## src/rtl/riscv_mc_pkg.sv

```systemverilog
// Shared types and encodings for the multi-cycle RV64I controller
// and the datapath that it steers.
package riscv_mc_pkg;

    typedef enum logic [3:0] {
        S_FETCH,
        S_DECODE,
        S_EXEC_R,
        S_EXEC_I,
        S_ALU_WB,
        S_MEM_ADDR,
        S_MEM_RD,
        S_MEM_WB,
        S_MEM_WR,
        S_BRANCH,
        S_JAL,
        S_TRAP
    } state_t;

    typedef enum logic [1:0] {
        CLS_ADD,
        CLS_R,
        CLS_I,
        CLS_BR
    } alu_cls_t;

    localparam logic [6:0] OP_R      = 7'b0110011;
    localparam logic [6:0] OP_IMM    = 7'b0010011;
    localparam logic [6:0] OP_LOAD   = 7'b0000011;
    localparam logic [6:0] OP_STORE  = 7'b0100011;
    localparam logic [6:0] OP_BRANCH = 7'b1100011;
    localparam logic [6:0] OP_JAL    = 7'b1101111;

    localparam logic [3:0] ALU_ADD  = 4'b0000;
    localparam logic [3:0] ALU_SUB  = 4'b0001;
    localparam logic [3:0] ALU_AND  = 4'b0010;
    localparam logic [3:0] ALU_OR   = 4'b0011;
    localparam logic [3:0] ALU_XOR  = 4'b0100;
    localparam logic [3:0] ALU_SLL  = 4'b0101;
    localparam logic [3:0] ALU_SRL  = 4'b0110;
    localparam logic [3:0] ALU_SRA  = 4'b0111;
    localparam logic [3:0] ALU_SLT  = 4'b1000;
    localparam logic [3:0] ALU_SLTU = 4'b1001;

    localparam logic [1:0] M2R_ALUOUT = 2'b00;
    localparam logic [1:0] M2R_MDR    = 2'b01;
    localparam logic [1:0] M2R_PC     = 2'b10;

    localparam logic [1:0] SRCA_PC    = 2'b00;
    localparam logic [1:0] SRCA_OLDPC = 2'b01;
    localparam logic [1:0] SRCA_A     = 2'b10;

    localparam logic [1:0] SRCB_B    = 2'b00;
    localparam logic [1:0] SRCB_FOUR = 2'b01;
    localparam logic [1:0] SRCB_IMM  = 2'b10;

    localparam logic [1:0] PCSRC_ALU    = 2'b00;
    localparam logic [1:0] PCSRC_ALUOUT = 2'b01;

    localparam logic [1:0] CAUSE_NONE    = 2'b00;
    localparam logic [1:0] CAUSE_ILLEGAL = 2'b01;
    localparam logic [1:0] CAUSE_BUS     = 2'b10;

    // Shared by register and immediate forms; alt picks SUB/SRA.
    function automatic logic [3:0] base_op(
        input logic [2:0] f3,
        input logic       alt
    );
        logic [3:0] op;
        unique case (f3)
            3'b000:  op = alt ? ALU_SUB : ALU_ADD;
            3'b001:  op = ALU_SLL;
            3'b010:  op = ALU_SLT;
            3'b011:  op = ALU_SLTU;
            3'b100:  op = ALU_XOR;
            3'b101:  op = alt ? ALU_SRA : ALU_SRL;
            3'b110:  op = ALU_OR;
            default: op = ALU_AND;
        endcase
        return op;
    endfunction

endpackage

```

## src/rtl/riscv_alu_decoder.sv

```systemverilog
// Maps instruction class and {inst[30], funct3} to an ALU operation
// together with a legality flag for the register form.
module riscv_alu_decoder
    import riscv_mc_pkg::*;
(
    input  alu_cls_t   cls,
    input  logic [3:0] funct,
    output logic [3:0] alu_ctrl,
    output logic       legal
);

    logic [2:0] f3;
    logic       alt;

    assign f3  = funct[2:0];
    assign alt = funct[3];

    always_comb begin
        alu_ctrl = ALU_ADD;
        legal    = 1'b1;
        unique case (cls)
            CLS_R: begin
                if (alt && !(f3 == 3'b000 || f3 == 3'b101))
                    legal = 1'b0;
                else
                    alu_ctrl = base_op(f3, alt);
            end
            CLS_I: begin
                // inst[30] is immediate data except on the shift-right form
                alu_ctrl = base_op(f3, alt && (f3 == 3'b101));
            end
            CLS_BR: begin
                unique case (f3[2:1])
                    2'b00:   alu_ctrl = ALU_SUB;
                    2'b10:   alu_ctrl = ALU_SLT;
                    2'b11:   alu_ctrl = ALU_SLTU;
                    default: legal    = 1'b0;
                endcase
            end
            default: alu_ctrl = ALU_ADD;
        endcase
    end

endmodule

```

## src/rtl/riscv_mc_controller.sv

```systemverilog
// Multi-cycle RV64I control unit: state machine, memory wait
// handshake with timeout, branch resolution and sticky traps.
module riscv_mc_controller
    import riscv_mc_pkg::*;
#(
    parameter int unsigned MAX_WAIT        = 16,
    parameter int unsigned TRAP_ON_ILLEGAL = 1,
    parameter int unsigned WAIT_W          = 8
) (
    input  logic       clk,
    input  logic       rst,
    input  logic [6:0] opcode,
    input  logic [3:0] funct,
    input  logic       zero,
    input  logic       mem_ready,
    output logic       pc_en,
    output logic       i_or_d,
    output logic       mem_read,
    output logic       mem_write,
    output logic       ir_write,
    output logic [1:0] mem_to_reg,
    output logic       reg_write,
    output logic [1:0] alu_src_a,
    output logic [1:0] alu_src_b,
    output logic [1:0] pc_src,
    output logic [3:0] alu_ctrl,
    output logic       instr_retired,
    output logic       trap,
    output logic [1:0] trap_cause
);

    localparam bit TMO_EN   = (MAX_WAIT != 0);
    localparam bit TRAP_ILL = (TRAP_ON_ILLEGAL != 0);
    localparam int unsigned LAST_I = TMO_EN ? MAX_WAIT - 1 : 0;
    localparam logic [WAIT_W-1:0] WAIT_LAST = WAIT_W'(LAST_I);

    state_t            state;
    state_t            state_nxt;
    state_t            dec_next;
    logic              dec_legal;
    logic [WAIT_W-1:0] wait_cnt;
    logic [1:0]        cause_q;
    logic [1:0]        cause_nxt;
    logic              wait_st;
    logic              timeout;
    logic              take;
    alu_cls_t          alu_cls;
    logic [3:0]        alu_dec;
    logic              alu_legal;

    assign wait_st = (state == S_FETCH) || (state == S_MEM_RD) ||
                     (state == S_MEM_WR);

    // The access would exhaust its budget this cycle unless ready shows up
    assign timeout = TMO_EN && wait_st && !mem_ready &&
                     (wait_cnt == WAIT_LAST);

    assign take = zero ^ (funct[2] ^ funct[0]);

    always_comb begin
        alu_cls = CLS_ADD;
        unique case (state)
            S_EXEC_R: alu_cls = CLS_R;
            S_EXEC_I: alu_cls = CLS_I;
            S_BRANCH: alu_cls = CLS_BR;
            default:  alu_cls = CLS_ADD;
        endcase
    end

    riscv_alu_decoder u_alu_dec (
        .cls      (alu_cls),
        .funct    (funct),
        .alu_ctrl (alu_dec),
        .legal    (alu_legal)
    );

    always_comb begin
        dec_legal = 1'b1;
        dec_next  = S_FETCH;
        unique case (1'b1)
            opcode == OP_R:   dec_next = S_EXEC_R;
            opcode == OP_IMM: dec_next = S_EXEC_I;
            (opcode == OP_LOAD || opcode == OP_STORE) &&
            funct[2:0] == 3'b011:
                dec_next = S_MEM_ADDR;
            opcode == OP_BRANCH && funct[2:1] != 2'b01:
                dec_next = S_BRANCH;
            opcode == OP_JAL: dec_next = S_JAL;
            default:          dec_legal = 1'b0;
        endcase
    end

    always_ff @(posedge clk) begin
        if (rst)
            state <= S_FETCH;
        else
            state <= state_nxt;
    end

    always_comb begin
        state_nxt = state;
        cause_nxt = CAUSE_NONE;
        unique case (state)
            S_FETCH: begin
                if (mem_ready) begin
                    state_nxt = S_DECODE;
                end else if (timeout) begin
                    state_nxt = S_TRAP;
                    cause_nxt = CAUSE_BUS;
                end
            end
            S_DECODE: begin
                if (dec_legal) begin
                    state_nxt = dec_next;
                end else if (TRAP_ILL) begin
                    state_nxt = S_TRAP;
                    cause_nxt = CAUSE_ILLEGAL;
                end else begin
                    state_nxt = S_FETCH;
                end
            end
            S_EXEC_R: begin
                if (alu_legal) begin
                    state_nxt = S_ALU_WB;
                end else if (TRAP_ILL) begin
                    state_nxt = S_TRAP;
                    cause_nxt = CAUSE_ILLEGAL;
                end else begin
                    state_nxt = S_FETCH;
                end
            end
            S_EXEC_I: state_nxt = S_ALU_WB;
            S_ALU_WB: state_nxt = S_FETCH;
            S_MEM_ADDR: begin
                state_nxt = (opcode == OP_STORE) ? S_MEM_WR : S_MEM_RD;
            end
            S_MEM_RD: begin
                if (mem_ready) begin
                    state_nxt = S_MEM_WB;
                end else if (timeout) begin
                    state_nxt = S_TRAP;
                    cause_nxt = CAUSE_BUS;
                end
            end
            S_MEM_WB: state_nxt = S_FETCH;
            S_MEM_WR: begin
                if (mem_ready) begin
                    state_nxt = S_FETCH;
                end else if (timeout) begin
                    state_nxt = S_TRAP;
                    cause_nxt = CAUSE_BUS;
                end
            end
            S_BRANCH: state_nxt = S_FETCH;
            S_JAL:    state_nxt = S_FETCH;
            S_TRAP:   state_nxt = S_TRAP;
            default:  state_nxt = S_FETCH;
        endcase
    end

    // Counter restarts on every state change, so entry to a wait state sees 0
    always_ff @(posedge clk) begin
        if (rst) begin
            wait_cnt <= '0;
            cause_q  <= CAUSE_NONE;
        end else begin
            if (state_nxt != state)
                wait_cnt <= '0;
            else if (wait_st && !mem_ready && wait_cnt != '1)
                wait_cnt <= wait_cnt + 1'b1;
            if (state_nxt == S_TRAP && state != S_TRAP)
                cause_q <= cause_nxt;
        end
    end

    always_comb begin
        pc_en         = 1'b0;
        i_or_d        = 1'b0;
        mem_read      = 1'b0;
        mem_write     = 1'b0;
        ir_write      = 1'b0;
        mem_to_reg    = M2R_ALUOUT;
        reg_write     = 1'b0;
        alu_src_a     = SRCA_PC;
        alu_src_b     = SRCB_B;
        pc_src        = PCSRC_ALU;
        alu_ctrl      = ALU_ADD;
        instr_retired = 1'b0;
        if (!rst) begin
            unique case (state)
                S_FETCH: begin
                    mem_read  = 1'b1;
                    alu_src_b = SRCB_FOUR;
                    ir_write  = mem_ready;
                    pc_en     = mem_ready;
                end
                S_DECODE: begin
                    alu_src_a     = SRCA_OLDPC;
                    alu_src_b     = SRCB_IMM;
                    instr_retired = !dec_legal && !TRAP_ILL;
                end
                S_EXEC_R: begin
                    alu_src_a     = SRCA_A;
                    alu_src_b     = SRCB_B;
                    alu_ctrl      = alu_dec;
                    instr_retired = !alu_legal && !TRAP_ILL;
                end
                S_EXEC_I: begin
                    alu_src_a = SRCA_A;
                    alu_src_b = SRCB_IMM;
                    alu_ctrl  = alu_dec;
                end
                S_ALU_WB: begin
                    reg_write     = 1'b1;
                    mem_to_reg    = M2R_ALUOUT;
                    instr_retired = 1'b1;
                end
                S_MEM_ADDR: begin
                    alu_src_a = SRCA_A;
                    alu_src_b = SRCB_IMM;
                end
                S_MEM_RD: begin
                    i_or_d   = 1'b1;
                    mem_read = 1'b1;
                end
                S_MEM_WB: begin
                    reg_write     = 1'b1;
                    mem_to_reg    = M2R_MDR;
                    instr_retired = 1'b1;
                end
                S_MEM_WR: begin
                    i_or_d        = 1'b1;
                    mem_write     = 1'b1;
                    instr_retired = mem_ready;
                end
                S_BRANCH: begin
                    alu_src_a     = SRCA_A;
                    alu_src_b     = SRCB_B;
                    alu_ctrl      = alu_dec;
                    pc_en         = take;
                    pc_src        = PCSRC_ALUOUT;
                    instr_retired = 1'b1;
                end
                S_JAL: begin
                    pc_en         = 1'b1;
                    pc_src        = PCSRC_ALUOUT;
                    reg_write     = 1'b1;
                    mem_to_reg    = M2R_PC;
                    instr_retired = 1'b1;
                end
                default: begin
                    pc_en = 1'b0;
                end
            endcase
        end
    end

    assign trap       = !rst && (state == S_TRAP);
    assign trap_cause = rst ? CAUSE_NONE : cause_q;

endmodule

```

## config.mk

```make
export PLATFORM = ihp-sg13g2
export DESIGN_NAME = riscv_mc_controller
export DESIGN_NICKNAME = d
export VERILOG_FILES = /design/src/rtl/riscv_mc_pkg.sv /design/src/rtl/riscv_alu_decoder.sv /design/src/rtl/riscv_mc_controller.sv
export SDC_FILE = /design/constraint.sdc
export NUM_CORES = 1
export LEC_CHECK = 0
export BUFFER_PORTS_ARGS = -buffer_cell sg13g2_buf_1
export CORE_MARGIN = 30
export CORE_UTILIZATION = 40
export DETAILED_ROUTE_END_ITERATION = 6
export GPL_TIMING_DRIVEN = 1
export PLACE_DENSITY = 0.7
export SLEW_MARGIN = 20
export SYNTH_ARGS = -nofsm -noshare
export SYNTH_HDL_FRONTEND = slang
export SYNTH_SLANG_ARGS = --single-unit
```

## constraint.sdc

```tcl
create_clock -name clk -period 1.71 [get_ports clk]
set_clock_uncertainty 0.1 [all_clocks]
set_input_delay 0.2565 -clock clk [delete_from_list [all_inputs] [get_ports clk]]
set_output_delay 0.2565 -clock clk [all_outputs]
set_load 0.03 [all_outputs]
```

# Yosys cells after proc, flatten, opt, wreduce, memory -nomap -nowiden
# Index checks and enable logic that the tools add are counted.
# totals
reg_bits	14
latchBits	0
ramBits	0
mem_bits_ro	0
input_bits	15
output_inout_bits	22
mem_count	0
# op_classes
n_addsub	1
n_mul	0
n_div	0
order_cmp	0
eq_ne	34
shifts	0
n_mux	53
bitwise	2
n_reduce_logical	31
# ops
operator	count
case mux 4 bit (7 select lines)	2
two-way mux 4 bit	10
case mux 4 bit (8 select lines)	1
case mux 4 bit (3 select lines)	2
two-way mux 1 bit	23
== test 4 bit, second input constant	5
case mux 4 bit (5 select lines)	1
== test 4 x 3 -> 1 bit, second input constant	4
OR reduction 3 bit	5
== test 7 x 6 -> 1 bit, second input constant	2
== test 7 bit, second input constant	2
two-way mux 2 bit	6
case mux 2 bit (2 select lines)	3
case mux 2 bit (3 select lines)	2
== test 3 bit, second input constant	3
logical AND 1 bit	9
adder 8 x 1 -> 8 bit, second input constant	1
== test 2 bit, second input constant	4
== test 4 x 2 -> 1 bit, second input constant	2
== test 8 x 4 -> 1 bit, second input constant	1
inequality test 8 bit, second input constant	1
OR reduction 2 bit	4
OR reduction 4 bit	2
== test 7 x 2 -> 1 bit, second input constant	1
17 further kinds	25

# Longest topological paths before layout
# Gate-level depths: netlist of the first run.
# depth
word_depth	10
ltp_mapped	10
ltp_nobuf	7

# Modules after synthesis
# Synthesis of the first run repeated with hierarchy kept, for this count alone.
# unflattened
hier_cells	233
area_unflattened_um2	2872.0
# by_module_without_submodules
mod	instances	cells_per_inst	area_each_um2	seq_area_each_um2
riscv_mc_controller	1	194	2496.4	685.8
riscv_alu_decoder	1	39	375.5	0.0

# Worst setup path before layout of the first run
# Ideal clock, no wire load.
# synth_timing
path_type	input port to output port
start	input funct[2]
end	output alu_ctrl[2]
arrival_ns	1.217
required_ns	1.354
slack_ns	0.137
stages	6
n_path_buf	2
cell_sequence	buf_8 > xor2_1 > o21ai_1 > o21ai_1 > buf_1 > nor4_1
# synth_via
elab_chain_len	8
word_cells_on_any_way	16
classes_between	eq/ne (6); mux (6); reduce/logical (4)
# synth_rtl
item	line_no	rtl
from (decl)	riscv_mc_controller.sv:13	input logic [3:0] funct,
branches (longest 5 deep; another with case mux 4 bit (7 select lines))	--	
case mux 4 bit (3 select lines) (*)	riscv_alu_decoder.sv:21	unique case (cls)
two-way mux 4 bit (*)	riscv_mc_controller.sv:190	unique case (state)
two-way mux 4 bit (*)	riscv_mc_controller.sv:189	if (!rst) begin
to (decl)	riscv_mc_controller.sv:26	output logic [3:0] alu_ctrl,
# Every way passes the cells marked *.

# Worst setup path after layout of the first run
# layout_timing
start	register state[1]
end	output alu_ctrl[0]
# layout_via
elab_chain_len	6
word_cells_on_any_way	11
classes_between	eq/ne (6); mux (4); reduce/logical (1)
# layout_rtl
item	line_no	rtl
from (decl)	riscv_mc_controller.sv:37	state_t state;
from (signal assigned)	riscv_mc_controller.sv:97	state <= state_nxt;
== test 4 bit / == test 4 x 2 -> 1 bit (equally long branches)	riscv_mc_controller.sv:62, riscv_mc_controller.sv:190	
case mux 2 bit (3 select lines)	riscv_mc_controller.sv:62	unique case (state)
== test 2 bit / == test 2 x 1 -> 1 bit (equally long branches)	riscv_alu_decoder.sv:21	
case mux 4 bit (3 select lines)	riscv_alu_decoder.sv:21	
two-way mux 4 bit (*)	riscv_mc_controller.sv:190	
two-way mux 4 bit (*)	riscv_mc_controller.sv:189	
# Every way passes the cells marked *; elsewhere a longest branch is shown, timed or not.

==> results of run 1 <==
==> metrics by stage <==
stage / total power [mW] / utilization (%) / hold slack (ps)
3_5_place_dp: 1.10 / 47.8 / 204
6_report: 1.24 / 49.3 / 209
2_1_floorplan: 0.925 / - / 169
3_3_place_gp: 1.09 / 47.8 / 188
5_1_grt: 1.32 / 49.3 / 247
4_1_cts: 1.23 / 48.6 / 218
==> power by group <==
part / switching, mW / total, mW / internal (mW)
logic: 0.366 / 0.591 / 0.225
registers: 0.0308 / 0.524 / 0.494
clock network: 0.0630 / 0.128 / 0.0647
==> layer usage <==
metal	vias to the layer above	wire, um	global-route usage, %
Metal1	875	-	-
Metal4	0	117	0
Metal2	730	3280	10.5
Metal3	35	2640	6.46
Metal5	-	0	0
==> path summary, 6_finish.rpt <==
| path | end | depth (start not counted) | slack (ps) |
|---|---|---|---|
| worst max-delay path | alu_ctrl[0] | 8 | 100 |
| worst min-delay path | cause_q[1] | 2 | 210 |
| worst max register to register | wait_cnt[4] | 7 | 110 |
| worst min register to register | cause_q[1] | 2 | 210 |
==> worst min-delay path: cells and delay by family (launching register included) <==
kind / cells / cell delay (ps)
buffers and inverters: 1 / 50
AOI/OAI and AO/OA: 1 / 60
DFF: 1 / 170
==> final cells by class <==
cell class	count	area, um2
Fill cell	415	3230
Multi-Input combinational cell	175	1740
Sequential cell	14	691
Timing Repair Buffer	65	490
Tie cell	15	109
Inverter	12	65.3
Clock buffer	3	43.5
==> registers in the layout, indices dropped and copies added (netlist names) <==
| signal | flops |
|---|---|
| cause_q | 2 |
| state | 4 |
| wait_cnt | 8 |
==> synthesized netlist by cell type (7+ instances only) <==
library cell  instances
nand3_1               8
nor2b_1              10
dfrbpq_1             14
nor3_1                9
nand4_1               7
inv_1                12
a21oi_1              12
o21ai_1              15
nor2_1               24
and2_1               19
xnor2_1               8
nor4_1                8
nand2_1              16
==> cell families (layout without fill, tap and decap cells) <==
group / Yosys count / after routing / synth area share (%)
and+or+nand+nor: 120 / 120 / 41.7
AOI/OAI and AO/OA: 43 / 43 / 17.5
buffers and inverters: 24 / 80 / 6.84
DFF: 14 / 14 / 26.4
xor gates and xnor gates: 10 / 10 / 5.59
other: 2 / 15 / 0.559
muxes: 2 / 2 / 1.40
==> timing repair <==
item / 4_1_cts / 5_1_grt
setup buffers: 0 / 2
setup endpoints to repair: 3 / 20
endpoints found under the hold margin: 0 / 0
resized for setup: 3 / 10
pin swaps: 0 / 3
==> flow_summary.json, run 1 <==
{
  "slew_viol_final": 0,
  "crit_path_top_delay_cell": "dfrbpq_2",
  "rsz_0062_raised_after_global_routing": "no",
  "tapcell.inserted": 0,
  "clock_latency_ps": 170,
  "ys_dominant_reg_cell": "dfrbpq_1",
  "min_period_over_period_pct": 93.9,
  "maximum_number_of_pins_on_one_net_before_global_route_repair": 9,
  "drt-vias-per-instance": 5.77,
  "post_synth_inst_count": 215,
  "post-route-drc-count": 0,
  "crit_arrival_ps": 1250,
  "dp_hpwl_um": 5070,
  "post-synth-top-area-cell": "dfrbpq_1",
  "cp_slowest_stage_delay_ps": 230,
  "finish.instance_area_um2": 3140,
  "pre_cts_ws_ps": 27.1,
  "setup_viol_count_final": 0,
  "critical_path.startpoint_type": "flop",
  "area.growth.synth_to_final_pct": 20.7,
  "worst_path_dominant_cell_family": "simple AND/OR/NAND/NOR gates",
  "starting_density_of_the_core_pct": 40.8,
  "grt_use_total_pct": 4.12,
  "number_of_cells_in_the_finished_layout_apart_from_fillers": 284,
  "via_count_of_the_first_global_routing_pass": 1630,
  "antenna_found_initial": 0,
  "cts_hold_buf": 0,
  "ctsHtreeMaxLevel": 1,
  "timing.hold.worst.start": "cause_q[1]",
  "num_vias": 1640,
  "synth.distinct_cells": 31,
  "grt-ovfl-total": 0,
  "leakagePower_nw": 207,
  "power.ir.vdd_worst_v": 0.00178,
  "firstDrtPassIters": 4,
  "critical_path.startpoint": "state[1]",
  "place.gp.congestion": 0.546,
  "post_detailed_routing_wire_length_um": 6040,
  "detail_route.iter0.violations": 83,
  "global_route_wire_length_before_repair_um": 9600,
  "fp.dieH_um": 141,
  "detail-route-antenna-nets": 0,
  "worstReg2RegStart": "wait_cnt[4]",
  "clk_pin_slew_ps": 40,
  "synth_top_cell_area_share_pct": 26.4,
  "holdCritPathClass": "reg2reg",
  "max-clock-path-buffers": 2,
  "path_max_fanout": 8,
  "io_pins": 37,
  "slew-limit-headroom_pct": 87.3,
  "finalHoldViolations": 0,
  "design.final.nets": 301,
  "critical_path_cell_list": "buf_1 > nand2b_1 > nand2b_2 > o21ai_1 > a21oi_1 > or2_1 > a21oi_1 > buf_2",
  "timing.final.crit_period_ps": 1610,
  "rows": 21,
  "coreArea_um2": 6360,
  "cts_tree": "built",
  "dpl.cell_count": 279,
  "dieWidth_um": 141,
  "antenna-diode-count": 0,
  "required_ps": 1350,
  "synth-warning-count": 1,
  "dieArea_um2": 19800,
  "number_of_max_fanout_violations_in_the_final_report": 0,
  "run_status": "finished clean",
  "ys_ff_latch": 14,
  "power_per_cell_area_nw_per_um2": 396,
  "tritoncts.num_buffers": 3,
  "synth_area_leaders": "dfrbpq_1 (26%), nor2_1 (6.7%), and2_1 (6.6%)",
  "cp_common_cell": "a21oi_1",
  "final.setup.worst_slack_ps": 104,
  "cts.sink_count": 14,
  "most-common-layout-cells": "buf_1 (55), nor2_1 (23), and2_1 (19)",
  "timing.setup.tns_ps": 0,
  "synth.cell_area_um2": 2600,
  "end_kind": "output port",
  "post_route_cells_drive_above_1_share_pct": 8.45,
  "synth_sequential_area_ratio_pct": 26.4,
  "worst-path-buf-inv": 2,
  "maxClockFrequency_mhz": 623,
  "ctsRootBufferMaster": "buf_4",
  "layout_commonest_cell": "buf_1",
  "post_drt_wl_per_cell_um": 21.3,
  "timing.max_cap.violations": 0,
  "cp_class": "reg2out",
  "worstMarginPinSlew_ps": 317,
  "port_buffers": 35,
  "synth.avg_cell_area_um2": 12.1,
  "placed_cell_area_um2": 3040
}
Note: power is estimated with default switching activity, not from simulation.
==> run 2: changes to the inputs <==
--- a/config.mk
+++ b/config.mk
@@ -5,6 +5,7 @@
 export SDC_FILE = /design/constraint.sdc
 export NUM_CORES = 1
 export LEC_CHECK = 0
+export ABC_CLOCK_PERIOD_IN_PS = 1710
 export BUFFER_PORTS_ARGS = -buffer_cell sg13g2_buf_1
 export CORE_MARGIN = 30
 export CORE_UTILIZATION = 40
==> constraint.sdc (replaced) <==
create_clock -name clk -period 1.71 [get_ports clk]
set_clock_uncertainty 0.1 [all_clocks]
set_input_delay 0.171 -clock clk [delete_from_list [all_inputs] [get_ports clk]]
set_output_delay 0.171 -clock clk [all_outputs]
set_load 0.03 [all_outputs]
==> run 2 against run 1 <==
Against the previous run: worst setup slack improved by 12 ps; cell count rose by 0.70%; die area did not move; clock-buffer cell count did not move; hold slack got worse by 7.7 ps; cell area rose by 0.46%; power rose by 0.32%; flip-flop and latch count did not move; highest routed layer unchanged; wire length fell by 0.71%; via count rose by 0.67%; largest cell class unchanged; clock power barely moved; global-route usage barely moved.
==> flow_summary.json, run 2 (synthesis results as in run 1) <==
{
  "end_kind": "flop",
  "layout.core_utilization_pct": 49.5,
  "timing.final.crit_period_ps": 1590,
  "power_frac_seq_pct": 41.5,
  "cp_class": "reg2reg",
  "starting_density_of_the_core_pct": 40.8,
  "post_drt_wl_per_cell_um": 21.0,
  "slew_viol_final": 0,
  "maximum_number_of_pins_on_one_net_before_global_route_repair": 9,
  "dieArea_um2": 19800,
  "rrSetupSlack_ps": 120,
  "firstDrtPassIters": 4,
  "antenna_found_initial": 0,
  "crit_arrival_ps": 1560,
  "rsz_0062_raised_after_global_routing": "yes",
  "maxClockFrequency_mhz": 628,
  "r2r_cells": 10,
  "max-clock-path-buffers": 2,
  "power.ir.vdd_worst_v": 0.00276,
  "rows": 21,
  "path_max_fanout": 8,
  "worstMarginPinSlew_ps": 317,
  "power_report.internal_total_mw": 0.785,
  "setup_viol_count_final": 0,
  "max_flop_register": "wait_cnt",
  "holdCritPathClass": "reg2reg",
  "timing.setup.tns_ps": 0,
  "detail-route-antenna-nets": 0,
  "post-route-drc-count": 0,
  "power.share.clock_pct": 10.3,
  "finalHoldViolations": 0,
  "area.growth.synth_to_final_pct": 21.2,
  "cts_tree": "built",
  "clk_pin_slew_ps": 50,
  "number_of_max_fanout_violations_in_the_final_report": 0,
  "antenna-diode-count": 0,
  "ctsRootBufferMaster": "buf_4",
  "drt-vias-per-instance": 5.77,
  "post_detailed_routing_wire_length_um": 6000,
  "timing.max_cap.violations": 0,
  "clock_latency_ps": 180,
  "detail_route.iter0.violations": 54,
  "cts_hold_buf": 0,
  "grt-ovfl-total": 0,
  "place.gp.congestion": 0.549,
  "via_count_of_the_first_global_routing_pass": 1680,
  "max_reg_flops": 8,
  "leakagePower_nw": 211,
  "post_route_cells_drive_above_1_share_pct": 5.24,
  "layout_commonest_cell": "buf_1",
  "p_switching_mw": 0.461,
  "global_route_wire_length_before_repair_um": 9610,
  "required_ps": 1670,
  "ctsHtreeMaxLevel": 1,
  "sw_share_pct": 37.0,
  "min_period_over_period_pct": 93.2,
  "num_vias": 1651,
  "tapcell.inserted": 0,
  "tritoncts.num_buffers": 3,
  "design.final.nets": 303,
  "most-common-layout-cells": "buf_1 (62), nor2_1 (23), and2_1 (19)",
  "run_status": "finished clean",
  "power_per_cell_area_nw_per_um2": 396,
  "top_regs": "wait_cnt: 8 flops, state: 4 flops, cause_q: 2 flops",
  "share_comb_of_total_power_pct": 48.2,
  "dp_hpwl_um": 5030,
  "coreArea_um2": 6360,
  "port_buffers": 35,
  "grt_use_total_pct": 4.11,
  "fp.dieH_um": 141,
  "hold_path_depth": 2,
  "slew-limit-headroom_pct": 87.4,
  "cts.sink_count": 14,
  "dieWidth_um": 141,
  "critical_path.startpoint_type": "flop",
  "io_pins": 37
}
## run 2: cell types whose count changed in the layout (fill, tap and decap cells not counted), moves of 2 or more
cell,previous run,this run
dfrbpq_1,11,13
buf_2,10,4
buf_1,55,62
dfrbpq_2,3,1
## run 2: worst max-delay path: stages, from the launching register on
cell	delay [ps]
dfrbpq_1	250
buf_2	150
nor2b_2	70
nand2_1	60
buf_1	90
a21o_1	110
nand4_1	180
xnor2_1	130
a221oi_1	90
buf_2	150
and2_1	100
## run 2: per-layer routing
layer / part of all wire [%] / wire (um) / track usage [%]
Metal5: 0 / 0 / 0
Metal4: 2.3 / 139 / 0
Metal3: 45 / 2680 / 6.61
Metal2: 53 / 3180 / 10.2
## run 2: through the flow
| stage | hold slack [ps] | setup slack (ps) | area (um2) | total power, mW | std cells |
|---|---|---|---|---|---|
| CTS | 204 | 16.5 | 3110 | 1.23 | 283 |
| finish | 201 | 116 | 3150 | 1.25 | 286 |
| global route | 229 | -0.560 | 3150 | 1.33 | 286 |
| detailed placement | 189 | 36.0 | 3050 | 1.10 | 278 |
| floorplan | 169 | 244 | 2690 | 0.925 | 228 |
| global placement | 186 | 18.9 | 3050 | 1.10 | 278 |
## run 2: worst paths after layout
kind / end / from
hold reg to reg: cause_q[1] / cause_q[1]
setup / recovery: wait_cnt[0] / state[1]
setup reg to reg: wait_cnt[0] / state[1]
hold / removal: cause_q[1] / cause_q[1]
## run 2: final cells by class
cell class	count	area (um2)
clock buffers	3	43.5
inverters	12	65.3
flip-flops and latches	14	688
tie cells	15	109
multi-input cells	175	1730
fillers	402	3210
repair buffers	67	510
## run 2: what timing repair did
action,in CTS,in global routing
setup endpoints to repair,2,12
pin swaps,0,2
resized for setup,1,4
setup buffers,2,3
endpoints found under the hold margin,0,0
## run 2: power by group through the flow
stage / registers (mW) / logic, mW / clock network (mW)
2_1_floorplan: 0.509 / 0.416 / 0
3_3_place_gp: 0.523 / 0.579 / 0
3_5_place_dp: 0.524 / 0.578 / 0
4_1_cts: 0.517 / 0.584 / 0.132
5_1_grt: 0.521 / 0.666 / 0.140
6_report: 0.518 / 0.601 / 0.129
==> run 3: changes to the inputs <==
--- a/config.mk
+++ b/config.mk
@@ -5,6 +5,7 @@
 export SDC_FILE = /design/constraint.sdc
 export NUM_CORES = 1
 export LEC_CHECK = 0
+export ABC_AREA = 1
 export ABC_CLOCK_PERIOD_IN_PS = 1710
 export BUFFER_PORTS_ARGS = -buffer_cell sg13g2_buf_1
 export CORE_MARGIN = 30
==> run 3 against run 2 <==
Against the previous run: worst setup slack gained 47 ps; critical path depth grew 3; flip-flop and latch count is the same; non-clock buffer count shrank 24; sequential share of layout area grew 1.2 points; via count shrank 15%.
==> flow_summary.json, run 3 <==
{
  "run_status": "finished clean",
  "synth.avg_cell_area_um2": 11.5,
  "synth_most_common_cell": "nand2_1",
  "antenna_found_initial": 0,
  "rows": 21,
  "area.growth.synth_to_final_pct": 16.0,
  "synth.cell_area_um2": 2580,
  "power_per_cell_area_nw_per_um2": 554,
  "ctsRootBufferMaster": "buf_4",
  "rsz_0062_raised_after_global_routing": "no",
  "global_route_wire_length_before_repair_um": 8490,
  "max_flop_register": "wait_cnt",
  "power.ir.vdd_worst_v": 0.0102,
  "slew_viol_final": 0,
  "top_regs": "wait_cnt: 8 flops, state: 4 flops, cause_q: 2 flops",
  "worstReg2RegStart": "state[1]",
  "coreArea_um2": 6330,
  "fp.dieH_um": 140,
  "dieArea_um2": 19700,
  "post-synth-top-area-cell": "dfrbpq_1",
  "tritoncts.num_buffers": 3,
  "synth.distinct_cells": 32,
  "post_detailed_routing_wire_length_um": 5350,
  "synth_top_cell_area_share_pct": 26.6,
  "post_drt_wl_per_cell_um": 19.2,
  "finish.instance_area_um2": 2990,
  "ys_dominant_reg_cell": "dfrbpq_1",
  "worstMarginPinSlew_ps": 164,
  "most-common-layout-cells": "nand2_1 (41), buf_1 (41), nor2_1 (34)",
  "via_count_of_the_first_global_routing_pass": 1453,
  "post_synth_inst_count": 225,
  "ys_ff_latch": 14,
  "cp_class": "reg2reg",
  "slew-limit-headroom_pct": 93.4,
  "timing.max_cap.violations": 0,
  "min_period_over_period_pct": 90.4,
  "design.final.nets": 296,
  "synth_sequential_area_ratio_pct": 26.6,
  "crit_arrival_ps": 1500,
  "antenna-diode-count": 0,
  "timing.hold.worst.start": "cause_q[1]",
  "setup_viol_count_final": 0,
  "detail_route.iter0.violations": 40,
  "critical_path.startpoint": "state[1]",
  "cts.sink_count": 14,
  "maxClockFrequency_mhz": 647,
  "holdCritPathClass": "reg2reg",
  "io_pins": 37,
  "firstDrtPassIters": 4,
  "fillerInstances": 439,
  "dp_hpwl_um": 4660,
  "starting_density_of_the_core_pct": 40.8,
  "port_buffers": 35,
  "post_route_cells_drive_above_1_share_pct": 19.7,
  "placed_cell_area_um2": 2920,
  "timing.final.crit_period_ps": 1550,
  "timing.setup.tns_ps": 0,
  "grt_use_total_pct": 3.68,
  "maximum_number_of_pins_on_one_net_before_global_route_repair": 9,
  "number_of_max_fanout_violations_in_the_final_report": 0,
  "synth-warning-count": 1,
  "drt-vias-per-instance": 5.03,
  "place.gp.congestion": 0.527,
  "critical_path.startpoint_type": "flop",
  "clock_latency_ps": 170,
  "dieWidth_um": 140,
  "end_kind": "flop",
  "tapcell.inserted": 0,
  "max-clock-path-buffers": 2,
  "synth_common_cells": "nand2_1 (41), nor2_1 (34), nand2_2 (18), inv_1 (17), dfrbpq_1 (14)",
  "cts_tree": "built",
  "cts_hold_buf": 0,
  "clk_pin_slew_ps": 50,
  "synth_area_leaders": "dfrbpq_1 (27%), nand2_1 (12%), nor2_1 (9.6%)",
  "post-route-drc-count": 0,
  "max_reg_flops": 8,
  "finalHoldViolations": 0,
  "total_power_mw": 1.66,
  "grt-ovfl-total": 0,
  "path_max_fanout": 8,
  "ctsHtreeMaxLevel": 1,
  "detail-route-antenna-nets": 0,
  "required_ps": 1660,
  "num_vias": 1402,
  "leakagePower_nw": 210
}
-- run 3: cell count changes after synthesis, moves of 6 or more --
| cell | delta |
|---|---|
| nand2_1 | +25 |
| o21ai_1 | -9 |
| nor2_1 | +10 |
| nor3_2 | +9 |
| and2_1 | -18 |
| nor2_2 | +10 |
| inv_2 | +6 |
| nand2_2 | +17 |
| nor4_1 | -7 |
-- run 3: worst paths after layout --
check	to	slack, ps	cells past startpoint
setup / recovery	wait_cnt[5]	160	13
hold / removal	cause_q[1]	210	2
setup reg to reg	wait_cnt[5]	160	13
hold reg to reg	cause_q[1]	210	2
-- run 3: area by class of cell --
cell class                 count  area [um2]  share of cell area (%)
multi-input combinational    179        1660                    55.5
sequential                    14         689                    23.0
timing repair buffer          43         330                    11.0
inverter                      25         158                    5.28
tie                           15         109                    3.64
clock buffer                   3        43.5                    1.46
-- run 3: cell families (layout without fill, tap and decap cells) --
logic type	count (synthesis)	count (layout)	share of synthesized area, %
and+or+nand+nor	152	152	53.2
buffers and inverters	30	71	8.44
AOI/OAI and AO/OA	22	22	8.37
DFF	14	14	26.6
xor gates and xnor gates	5	5	2.81
other	2	15	0.563
-- run 3: metal layers --
metal | GRT usage, % | vias to the layer above | part of all wire [%] | routed length, um
Metal1 | - | 812 | - | -
Metal2 | 9.07 | 588 | 55 | 2970
Metal3 | 5.98 | 2 | 44 | 2370
Metal4 | 0 | 0 | 0.24 | 13
Metal5 | 0 | - | 0 | 0
-- run 3: power by group --
group	internal, mW	switching (mW)	total (mW)
Combinational	0.332	0.623	0.955
Sequential	0.519	0.0547	0.574
Clock	0.0647	0.0643	0.129
Total	0.916	0.742	1.66
-- run 3: per-stage QoR --
stage / std cells / util, % / hold slack (ps) / worst slack (ps)
after floorplan: 238 / - / 180 / 312
after global placement: 275 / 46.2 / 190 / 107
after detailed placement: 275 / 46.2 / 197 / 95.6
after CTS: 278 / 46.9 / 211 / 71.3
after global routing: 279 / 47.3 / 227 / 18.8
final: 279 / 47.3 / 207 / 164
-- run 3: critical path, stage by stage, from the launching register on --
cell and delay [ps]:
dfrbpq_1 270, nor2_2 80, nand2_2 70, nand2_2 60, nand2_2 50, nand2_2 90, nand2_2 70, a21oi_2 60
nor2_2 120, nand2_1 90, nand2_1 40, nand3_1 60, buf_2 150, nor3_2 100
-- run 3: timing repair --
action	CTS	global route
gates resized for setup	0	2
setup endpoints to repair	0	8
setup buffers	0	1
